==> config.mk <==
export PLATFORM = ihp-sg13g2
export DESIGN_NAME = instr_fetch
export DESIGN_NICKNAME = d
export VERILOG_FILES = /design/src/rtl/fetch_pkg.sv /design/src/rtl/fetch_pc.sv /design/src/rtl/instr_fetch.sv
export SDC_FILE = /design/constraint.sdc
export NUM_CORES = 1
export LEC_CHECK = 0
export BUFFER_PORTS_ARGS = -buffer_cell sg13g2_buf_2
export CORE_AREA = 18 18 144 147
export DETAILED_ROUTE_END_ITERATION = 6
export DIE_AREA = 0 0 162 165
export GPL_TIMING_DRIVEN = 1
export PLACE_DENSITY = 0.88
export SYNTH_ARGS = -nofsm -noshare
export SYNTH_HDL_FRONTEND = slang
export SYNTH_SLANG_ARGS = --single-unit
==> constraint.sdc <==
create_clock -name clk_i -period 1.1 [get_ports clk_i]
set_input_delay 0.165 -clock clk_i [delete_from_list [all_inputs] [get_ports clk_i]]
set_output_delay 0.165 -clock clk_i [all_outputs]
set_load 0.02 [all_outputs]
==> src/rtl/fetch_pkg.sv <==
// Shared types and constants for the instruction fetch stage.
package fetch_pkg;
  localparam int OPCODE_W = 7;
  localparam int INSTR_W  = 32;
  localparam int PC_INCR  = 4;

  typedef enum logic [2:0] {IDLE, REQ, WAIT, HOLD, FAULT} fetch_state_t;
endpackage

==> src/rtl/fetch_pc.sv <==
// PC register with next-PC selection (sequential or redirect).
// FETCH_MISALIGN_CHECK_EN: flag misaligned redirects instead of masking them.
module fetch_pc
  import fetch_pkg::*;
#(
  parameter int              XLEN     = 32,
  parameter logic [XLEN-1:0] RESET_PC = '0
) (
  input  logic            clk,
  input  logic            rst,
  input  logic            consume,
  input  logic            branch_taken,
  input  logic [XLEN-1:0] branch_target,
  output logic [XLEN-1:0] pc,
  output logic            misalign
);
  logic [XLEN-1:0] target;
  logic [XLEN-1:0] pc_next;

  always_comb begin
    target = branch_target;
`ifndef FETCH_MISALIGN_CHECK_EN
    target[1:0] = 2'b00;
`endif
    pc_next = branch_taken ? target : pc + XLEN'(PC_INCR);
  end

`ifdef FETCH_MISALIGN_CHECK_EN
  assign misalign = branch_taken && (branch_target[1:0] != 2'b00);
`else
  assign misalign = 1'b0;
`endif

  always_ff @(posedge clk) begin
    if (rst)          pc <= RESET_PC;
    else if (consume) pc <= pc_next;
  end
endmodule

==> src/rtl/instr_fetch.sv <==
// Instruction fetch: FSM, single-outstanding imem handshake, held instruction.
// FETCH_MISALIGN_CHECK_EN enables the sticky misaligned-target fault.
module instr_fetch
  import fetch_pkg::*;
#(
  parameter int              XLEN     = 32,
  parameter logic [XLEN-1:0] RESET_PC = 32'h0000_0000
) (
  input  logic                clk_i,
  input  logic                rst_i,
  output logic                imem_req_o,
  output logic [XLEN-1:0]     imem_addr_o,
  input  logic                imem_gnt_i,
  input  logic                imem_rvalid_i,
  input  logic [INSTR_W-1:0]  imem_rdata_i,
  input  logic                stall_i,
  input  logic                branch_taken_i,
  input  logic [XLEN-1:0]     branch_target_i,
  output logic                instr_valid_o,
  output logic [INSTR_W-1:0]  instr_o,
  output logic [OPCODE_W-1:0] opcode_o,
  output logic [XLEN-1:0]     pc_o,
  output logic                fault_o
);
  fetch_state_t       state, state_next;
  logic [INSTR_W-1:0] instr_q;
  logic [XLEN-1:0]    pc;
  logic               consume;
  logic               misalign;

  assign consume = (state == HOLD) && !stall_i;

  fetch_pc #(.XLEN(XLEN), .RESET_PC(RESET_PC)) u_pc (
    .clk           (clk_i),
    .rst           (rst_i),
    .consume       (consume),
    .branch_taken  (branch_taken_i),
    .branch_target (branch_target_i),
    .pc            (pc),
    .misalign      (misalign)
  );

  always_ff @(posedge clk_i) begin
    if (rst_i) begin
      state   <= IDLE;
      instr_q <= '0;
    end else begin
      state <= state_next;
      // rvalid is only meaningful while a request is outstanding
      if (state == WAIT && imem_rvalid_i) instr_q <= imem_rdata_i;
    end
  end

  always_comb begin
    state_next = state;
    case (state)
      IDLE:    state_next = REQ;
      REQ:     if (imem_gnt_i) state_next = WAIT;
      WAIT:    if (imem_rvalid_i) state_next = HOLD;
      HOLD:    if (!stall_i) state_next = misalign ? FAULT : REQ;
      FAULT:   state_next = FAULT;
      default: state_next = IDLE;
    endcase
  end

  always_comb begin
    imem_req_o    = (state == REQ);
    imem_addr_o   = pc;
    instr_valid_o = (state == HOLD);
    instr_o       = instr_q;
    opcode_o      = instr_q[OPCODE_W-1:0];
    pc_o          = pc;
`ifdef FETCH_MISALIGN_CHECK_EN
    fault_o       = (state == FAULT);
`else
    fault_o       = 1'b0;
`endif
  end
endmodule

==> metrics.yaml, run 1 <==
drt-initial-drc-count: 404
p_seq_share_pct: 57.4
violations: "max-fanout violations, negative setup slack"
detail_route.first_pass.iterations: 5
route.detailed.wl_per_inst_microns: 26.1
critical_path_arrival_ns: 1.43
number_of_i_o_pins: 176
number_of_max_fanout_violations_in_the_final_report: 1
final_util_pct: 71.2
final_estimated_routing_congestion_in_global_placement: 0.524
antenna_cells_inserted: 0
timing.final.hold_violations: 0
number_of_endpoints_failing_setup_at_the_final_stage: 26
cap_viol_max_count: 0
mostFrequentLayoutCell: "buf_2"
holdCritPathClass: "in -> reg"
root_buffer: "buf_4"
cts_tree: "done"
leakagePower_nw: 377
fill_cells: 710
wl_metal4_microns: 2000
worstSetupEndpointType: "register"
vias: 4946
antenna_found_initial: 0
rr_startpoint: "u_pc.pc[7]$_SDFFE_PP0P_"
synth_cells: 485
floorplan.initialDensity_pct: 44.3
metal2Wirelength_microns: 12300
route.detailed.drc: 0
max-clock-path-buffers: 2
critical_path.most_common_cell: "buf_1"
grt_first_pass_wirelength_microns: 31800
global_routing_usage_summed_across_all_routing_layers_pct: 10.6
worst_slack_ns: -0.123
finalNetCount: 922
hold_ws_ns: 0.0159
power.share.switching_pct: 18.3
yosys_register_bits: 65
postSynthAreaPerCell_sq_um: 14.3
p_per_area_nw_per_um2: 511
switching_power_mw: 1.05
worst_ir_drop_vdd_v: 0.0122
synth.yosys.seq_area_share_pct: 45.8
first_global_vias: 4563
drt-vias-per-instance: 5.72
synthesis.yosys.warnings: 1
cellInternalPower_mw: 4.66
die_h_microns: 165
dpl.hpwl_microns: 16300
startpoint: "u_pc.pc[7]$_SDFFE_PP0P_"
total_global_routing_overflow: 0
port_buffers: 168
worst_path_max_delay_cell: "dfrbpq_2"
area_inside_the_core_boundary_sq_um: 15700
routed.top_layer: "Metal5"
dr_wl_metal3_microns: 8290
critPathBufInv: 4
clockPowerShare_pct: 32.9
tapcell.inserted: 0
layout.cells.most_common_list: "buf_2 (199), buf_1 (101), nand2_1 (75)"
dieArea_sq_um: 26700
unrepaired_setup_endpoints_after_global_routing: "true"
synthDistinctLibCells: 33
final_max_slew_viol_count: 0
htreeDepth: 4
finClkSkew_ns: 0.00515
timing.final.crit_period_ns: 1.22
syn-cell-area_sq_um: 6950
num_rows: 33
layout-drive-gt1-share_pct: 36.3
die_w_microns: 162
crit_path_max_fanout: 5
timing.fmax_ghz: 0.818
critPathTopFamily: "buffers and inverters"
tightest_slew_ns: 0.193
cts-buffers-inserted: 17
cts_sinks: 65
grt_max_degree: 17
run_status: "finished, violations left"
min-delay-start: "imem_rdata_i[7]"
cp_cell_sequence: "nand4_1 > buf_2 > buf_1 > or2_2 > buf_1 > nor3_2 > buf_1 > a21oi_2 > o21ai_1"
critPathMaxStageDelay_ns: 0.18
cts.clk_slew.worst_paths_ns: 0.03
routed_wirelength_microns: 22600
tcrit_tclk_final_pct: 111
start_kind: "register"
ant_nets: 0
syn_to_final_growth_pct: 60.8
crit_type: "reg -> reg"
comb_power_share_pct: 9.7
worstSkewPairLatency_ns: 0.33
timing.max_slew.rel_slack_pct: 92.3
cp_data_required_time_ns: 1.31
synth_stat cells:
cell type  instances  share of area [%]
nor3_1            15                2.0
a22oi_1            7                1.1
a221oi_1          11                2.3
nor2_1            26                2.7
nor2_2             2               0.31
nor4_2             2               0.63
or4_1              2               0.42
a21o_1             6                1.1
inv_1             12               0.94
or4_2              1               0.23
and4_1             1               0.21
and3_1             6                1.1
nand4_1           16                2.5
buf_8              2               0.68
nand3b_1           1               0.18
buf_1             67                7.0
and2_1            11                1.4
or2_2              1               0.16
nand2_1           82                8.6
nand2b_1           5               0.65
or3_1              2               0.37
o21ai_1           30                3.9
buf_2              7               0.91
nand3_1           28                3.7
nor2b_1            2               0.26
or2_1              5               0.65
mux2_1             6                1.6
a21oi_1           51                6.7
dfrbpq_1          65                 46
tielo              1               0.10
nor4_1            10                1.6
nor3_2             1               0.23
tiehi              1               0.10
state kept, by name, indices dropped and copies added, names as in the netlist:
| signal | count |
|---|---|
| instr_o | 32 |
| state | 3 |
| u_pc.pc | 30 |
worst min-delay path, stage by stage:
cell and delay, ns:
buf_2 0.06, nand2_1 0.04, a21oi_2 0.05
layer usage:
metal	GRT usage, %	vias up
Metal5	0	-
Metal4	1.06	2
Metal3	13.8	289
Metal2	29.7	2267
Metal1	-	2388
logic make-up after synthesis:
| family | share of synthesized area, % |
|---|---|
| buffers and inverters | 9.53 |
| muxes | 1.57 |
| DFF | 45.8 |
| AOI/OAI and AO/OA | 15.1 |
| and+or+nand+nor | 27.8 |
| other | 0.209 |
power groups by stage:
stage / clock [mW] / sequential (mW) / combinational [mW]
after floorplan: 0 / 3.33 / 0.184
after global placement: 0 / 3.30 / 0.408
after detailed placement: 0 / 3.31 / 0.421
after CTS: 1.89 / 3.27 / 0.501
after global routing: 2.01 / 3.27 / 0.599
final: 1.88 / 3.27 / 0.555
final cells by class:
type                    count  area (sq um)  share of cell area (%)
clock buffers              17           392                    3.51
flip-flops and latches     65          3230                    28.9
repair buffers            356          3590                    32.1
multi-input cells         330          3320                    29.7
tie cells                  70           508                    4.55
inverters                  12          65.3                   0.585
clock inverters            15          81.6                   0.731
what timing repair did:
action	in CTS	in global routing
setup buffers	15	25
endpoints found under the setup margin	52	62
gates resized for setup	28	58
hold buffers	26	3
pin swaps	23	16
hold endpoints to repair	26	3
stage by stage:
stage / std cells / instance area, sq um / power [mW] / setup slack (ns) / TNS (ns)
final: 865 / 11200 / 5.71 / -0.123 / -1.63
after global routing: 865 / 11200 / 5.88 / -0.207 / -4.08
after CTS: 839 / 10700 / 5.66 / -0.100 / -0.788
after detailed placement: 767 / 9490 / 3.73 / -0.179 / -2.89
after global placement: 767 / 9490 / 3.71 / -0.110 / -1.06
after floorplan: 553 / 7540 / 3.52 / -0.125 / -0.802
path summary, 6_finish.rpt:
path	end	slack [ns]	cells after the start
setup / recovery	u_pc.pc[19]$_SDFFE_PP0P_	-0.12	9
hold / removal	instr_o[7]$_SDFFE_PP0P_	0.02	3
setup reg to reg	u_pc.pc[19]$_SDFFE_PP0P_	-0.12	9
hold reg to reg	instr_o[13]$_SDFFE_PP0P_	0.30	2
Power figures use the tool's default switching activity.
==> inputs of run 2 (changes only) <==
--- a/config.mk
+++ b/config.mk
@@ -7,10 +7,12 @@
 export LEC_CHECK = 0
 export BUFFER_PORTS_ARGS = -buffer_cell sg13g2_buf_2
 export CORE_AREA = 18 18 144 147
+export CTS_BUF_LIST = sg13g2_buf_8 sg13g2_buf_16
 export DETAILED_ROUTE_END_ITERATION = 6
 export DIE_AREA = 0 0 162 165
 export GPL_TIMING_DRIVEN = 1
 export PLACE_DENSITY = 0.88
+export SKIP_LAST_GASP = 1
 export SYNTH_ARGS = -nofsm -noshare
 export SYNTH_HDL_FRONTEND = slang
 export SYNTH_SLANG_ARGS = --single-unit
==> metrics.yaml, run 2 (synthesized netlist as in run 1, its figures left out) <==
dp_slack_ns: -0.179
violations: "max-fanout violations, negative setup slack"
vias: 4731
critical_path_arrival_ns: 1.41
finalNetCount: 883
worstSetupEndpointType: "register"
num_rows: 33
dieArea_sq_um: 26700
layout-drive-gt1-share_pct: 36.2
antenna_cells_inserted: 0
number_of_max_fanout_violations_in_the_final_report: 1
total_global_routing_overflow: 0
cp_data_required_time_ns: 1.24
unrepaired_setup_endpoints_after_global_routing: "true"
detail_route.first_pass.iterations: 4
timing.hold.worst_endpoint: "instr_o[16]$_SDFFE_PP0P_"
crit_path_max_fanout: 7
worst_ir_drop_vdd_v: 0.0236
htreeDepth: 4
layout.cells.most_common_list: "buf_2 (189), buf_1 (98), nand2_1 (78)"
rr_startpoint: "u_pc.pc[2]$_SDFFE_PP0P_"
final_max_slew_viol_count: 0
tightest_slew_ns: 0.176
timing.fmax_ghz: 0.792
worst_slack_ns: -0.162
design_area_sq_um: 11000
die_w_microns: 162
max_reg_flops: 32
critPathTopFamily: "simple AND/OR/NAND/NOR gates"
dpl.hpwl_microns: 16300
grt_first_pass_wirelength_microns: 30800
final_setup_tns_ns: -1.92
drt-vias-per-instance: 5.73
cts_sinks: 65
p_per_area_nw_per_um2: 627
number_of_i_o_pins: 176
mostFrequentLayoutCell: "buf_2"
timing.rr.end: "u_pc.pc[26]$_SDFFE_PP0P_"
worstSkewPairLatency_ns: 0.29
final_estimated_routing_congestion_in_global_placement: 0.524
holdCritPathClass: "in -> reg"
worst_path_max_delay_cell: "dfrbpq_2"
route.detailed.wl_per_inst_microns: 26.1
root_buffer: "buf_8"
routed_wirelength_microns: 21600
finalPower_mw: 6.88
grt_max_degree: 17
drt-initial-drc-count: 378
critical_path.most_common_cell: "buf_8"
die_h_microns: 165
critPathBufInv: 3
antenna_found_initial: 0
wl_metal4_microns: 1540
first_global_vias: 4413
start_kind: "register"
critPathMaxStageDelay_ns: 0.18
tcrit_tclk_final_pct: 115
crit_type: "reg -> reg"
final_util_pct: 70.0
timing.final.crit_period_ns: 1.26
cp_cell_sequence: "nand4_1 > buf_2 > buf_8 > nor3_2 > buf_8 > and2_2 > nand3_1 > a221oi_1"
route.detailed.drc: 0
timing.final.hold_violations: 0
area_inside_the_core_boundary_sq_um: 15700
global_routing_usage_summed_across_all_routing_layers_pct: 10.3
number_of_endpoints_failing_setup_at_the_final_stage: 24
leakagePower_nw: 388
tapcell.inserted: 0
dr_wl_metal3_microns: 8050
timing.max_slew.rel_slack_pct: 93.0
worst_r2r_setup_slack_ns: -0.16
ff2ff_path_depth: 8
cts-buffers-inserted: 17
floorplan.initialDensity_pct: 44.3
max-clock-path-buffers: 2
hold_path_depth: 3
finClkSkew_ns: 0.00703
ant_nets: 0
cap_viol_max_count: 0
min-delay-start: "imem_rdata_i[16]"
metal2Wirelength_microns: 12000
cts_tree: "done"
cts.clk_slew.worst_paths_ns: 0.03
port_buffers: 168
syn_to_final_growth_pct: 58.0
run_status: "finished, violations left"
area_after_detailed_placement_sq_um: 9490
[run 2: cell count changes in the layout (fill, tap and decap cells not counted), moves of 3 or more]
cell | before | now
a21oi_2 | 10 | 5
buf_2 | 199 | 189
dlygate4sd3_1 | 29 | 0
nand2_1 | 75 | 78
buf_8 | 36 | 24
a21oi_1 | 41 | 46
buf_1 | 101 | 98
nand2_2 | 7 | 4
buf_16 | 0 | 16
[run 2: timing repair]
item | CTS | global route
hold buffers | 0 | 0
resized for setup | 23 | 53
pin swaps | 28 | 27
setup endpoints to repair | 55 | 58
setup buffers | 19 | 11
[run 2: worst register-to-register path: stages (launching register included)]
cell and delay [ns]:
dfrbpq_2 0.18, nand4_1 0.10, buf_2 0.12, buf_8 0.08, nor3_2 0.14, buf_8 0.12, and2_2 0.12, nand3_1 0.11
a221oi_1 0.16
[run 2: layer usage]
metal,GRT usage (%),vias up,share of wire [%]
Metal1,-,2312,-
Metal2,29.4,2174,55
Metal3,13.5,243,37
Metal4,0.226,2,7.1
Metal5,0,-,0.15
[run 2: power by group]
part	total (mW)	internal, mW	switching, mW
Combinational	0.479	0.210	0.269
Sequential	3.28	3.26	0.0170
Clock	3.13	2.21	0.912
[run 2: per-stage QoR]
stage          hold WS (ns)  cells
2_1_floorplan         0.246    553
3_3_place_gp          0.282    767
3_5_place_dp          0.291    767
4_1_cts              0.0261    817
5_1_grt              0.0184    826
6_report             0.0421    826
[run 2: worst max-delay path by stage]
stage                            startpoint                       end  slack [ns]  cells after the start
detailed placement  u_pc.pc[2]$_SDFFE_PP0P_  u_pc.pc[26]$_SDFFE_PP0P_       -0.18                      7
floorplan           u_pc.pc[2]$_SDFFE_PP0P_  u_pc.pc[31]$_SDFFE_PP0P_       -0.13                      6
global route        u_pc.pc[6]$_SDFFE_PP0P_  u_pc.pc[26]$_SDFFE_PP0P_       -0.24                      8
CTS                 u_pc.pc[7]$_SDFFE_PP0P_  u_pc.pc[26]$_SDFFE_PP0P_       -0.12                      8
global placement    u_pc.pc[2]$_SDFFE_PP0P_  u_pc.pc[23]$_SDFFE_PP0P_       -0.11                      7
finish              u_pc.pc[2]$_SDFFE_PP0P_  u_pc.pc[26]$_SDFFE_PP0P_       -0.16                      8
[run 2: layout make-up]
type | count | area, sq um
tie | 70 | 508
clock inverter | 15 | 81.6
sequential | 65 | 3230
timing repair buffer | 317 | 3070
inverter | 12 | 65.3
clock buffer | 17 | 749
multi-input combinational | 330 | 3280
fill | 718 | 4710
==> inputs of run 3 (changes only) <==
--- a/config.mk
+++ b/config.mk
@@ -5,7 +5,7 @@
 export SDC_FILE = /design/constraint.sdc
 export NUM_CORES = 1
 export LEC_CHECK = 0
-export BUFFER_PORTS_ARGS = -buffer_cell sg13g2_buf_2
+export BUFFER_PORTS_ARGS = -buffer_cell sg13g2_buf_1
 export CORE_AREA = 18 18 144 147
 export CTS_BUF_LIST = sg13g2_buf_8 sg13g2_buf_16
 export DETAILED_ROUTE_END_ITERATION = 6
==> metrics.yaml, run 3 (synthesized netlist as in run 1, its figures left out) <==
final_max_slew_viol_count: 0
max-clock-path-buffers: 2
worst_slack_ns: -0.149
unrepaired_setup_endpoints_after_global_routing: "true"
run_status: "finished, violations left"
number_of_endpoints_failing_setup_at_the_final_stage: 23
critical_path_arrival_ns: 1.41
drt-initial-drc-count: 346
first_global_vias: 4440
finalNetCount: 884
grt_max_degree: 17
rr_startpoint: "u_pc.pc[9]$_SDFFE_PP0P_"
timing.fmax_ghz: 0.801
max_reg_flops: 32
p_per_area_nw_per_um2: 640
mostFrequentLayoutCell: "buf_1"
cts-buffers-inserted: 17
die_w_microns: 162
total_global_routing_overflow: 0
finalPower_mw: 6.86
final_estimated_routing_congestion_in_global_placement: 0.525
layout.cells.most_common_list: "buf_1 (263), nand2_1 (79), tiehi (65)"
cts.clk_slew.worst_paths_ns: 0.03
num_rows: 33
die_h_microns: 165
wl_metal4_microns: 1390
worst_path_max_delay_cell: "mux2_1"
placed_cells: 774
cp_data_required_time_ns: 1.26
detail_route.first_pass.iterations: 4
leakagePower_nw: 394
grt_first_pass_wirelength_microns: 30500
cp_cell_sequence: "nand4_1 > buf_2 > or2_2 > buf_1 > nor3_2 > mux2_1 > a21oi_2"
hold_path_depth: 3
worst_r2r_setup_slack_ns: -0.15
global_routing_usage_summed_across_all_routing_layers_pct: 10.1
ff2ff_path_depth: 7
routed_wirelength_microns: 20700
crit_type: "reg -> reg"
route.detailed.wl_per_inst_microns: 25.0
number_of_i_o_pins: 176
ant_nets: 0
root_buffer: "buf_8"
start_kind: "register"
tightest_slew_ns: 0.213
port_buffers: 168
cts_sinks: 65
crit_path_max_fanout: 5
min-delay-start: "imem_rdata_i[17]"
number_of_max_fanout_violations_in_the_final_report: 1
floorplan.initialDensity_pct: 44.3
timing.max_slew.rel_slack_pct: 91.5
antenna_cells_inserted: 0
worstSetupEndpointType: "register"
violations: "max-fanout violations, negative setup slack"
tapcell.inserted: 0
antenna_found_initial: 0
dieArea_sq_um: 26700
timing.hold.worst_endpoint: "instr_o[17]$_SDFFE_PP0P_"
htreeDepth: 4
worstSkewPairLatency_ns: 0.29
cts_tree: "done"
vias: 4553
holdCritPathClass: "in -> reg"
timing.final.hold_violations: 0
critPathMaxStageDelay_ns: 0.20
layout-drive-gt1-share_pct: 16.2
area_inside_the_core_boundary_sq_um: 15700
route.detailed.drc: 0
timing.final.crit_period_ns: 1.25
syn_to_final_growth_pct: 54.2
tcrit_tclk_final_pct: 114
dpl.hpwl_microns: 16000
worst_ir_drop_vdd_v: 0.0157
cap_viol_max_count: 0
metal2Wirelength_microns: 11600
post_layout_nonfiller_instances: 827
drt-vias-per-instance: 5.51
finClkSkew_ns: 0.00613
timing.rr.end: "u_pc.pc[18]$_SDFFE_PP0P_"
dr_wl_metal3_microns: 7720
run 3: cell count changes in the layout (fill, tap and decap cells not counted), sizes merged:
cell,delta
buf,+1
run 3: report_power, final:
part | internal (mW) | switching [mW]
Sequential | 3.26 | 0.0170
Combinational | 0.181 | 0.264
Clock | 2.21 | 0.922
run 3: final cells by class:
class / instances / area [sq um]
inverters: 12 / 65.3
clock buffers: 17 / 749
multi-input cells: 330 / 3290
flip-flops and latches: 65 / 3220
clock inverters: 15 / 81.6
repair buffers: 318 / 2800
tie cells: 70 / 508
fillers: 730 / 4970
run 3: timing repair:
action,4_1_cts,5_1_grt
pin swaps,20,35
endpoints found under the setup margin,38,56
setup buffers,9,17
hold buffers,0,0
cloned,0,0
resized for setup,34,41
run 3: how the worst max path moves through the flow:
stage / start / slack [ns] / end / depth (start not counted)
4_1_cts: u_pc.pc[2]$_SDFFE_PP0P_ / -0.11 / u_pc.pc[31]$_SDFFE_PP0P_ / 6
3_3_place_gp: u_pc.pc[2]$_SDFFE_PP0P_ / -0.09 / u_pc.pc[18]$_SDFFE_PP0P_ / 6
6_report: u_pc.pc[9]$_SDFFE_PP0P_ / -0.15 / u_pc.pc[18]$_SDFFE_PP0P_ / 7
5_1_grt: u_pc.pc[2]$_SDFFE_PP0P_ / -0.20 / u_pc.pc[18]$_SDFFE_PP0P_ / 7
3_5_place_dp: u_pc.pc[2]$_SDFFE_PP0P_ / -0.10 / u_pc.pc[27]$_SDFFE_PP0P_ / 6
2_1_floorplan: u_pc.pc[2]$_SDFFE_PP0P_ / -0.13 / u_pc.pc[31]$_SDFFE_PP0P_ / 6
run 3: metrics by stage:
stage	hold WS, ns	TNS (ns)	worst slack, ns	util (%)	cell area, sq um
floorplan	0.246	-0.802	-0.125	-	7540
global placement	0.281	-0.865	-0.0912	58.9	9240
detailed placement	0.289	-1.35	-0.102	58.9	9240
CTS	0.0206	-0.900	-0.108	65.9	10300
global route	0.0227	-3.16	-0.196	68.3	10700
finish	0.0407	-1.57	-0.149	68.3	10700
run 3: critical path, delay by kind of cell (launching register included):
family,cells,cell delay [ns]
compound gates,1,0.06
buf+inv,2,0.23
flops,1,0.19
simple gates,3,0.44
mux,1,0.20
run 3: metal layers:
metal   vias to the layer above  part of all wire [%]  global-route usage, %
Metal1                     2307                     -                      -
Metal2                     2049                    56                   28.9
Metal3                      197                    37                   13.1
Metal4                        0                   6.7                  0.417
Metal5                        -                     0                      0
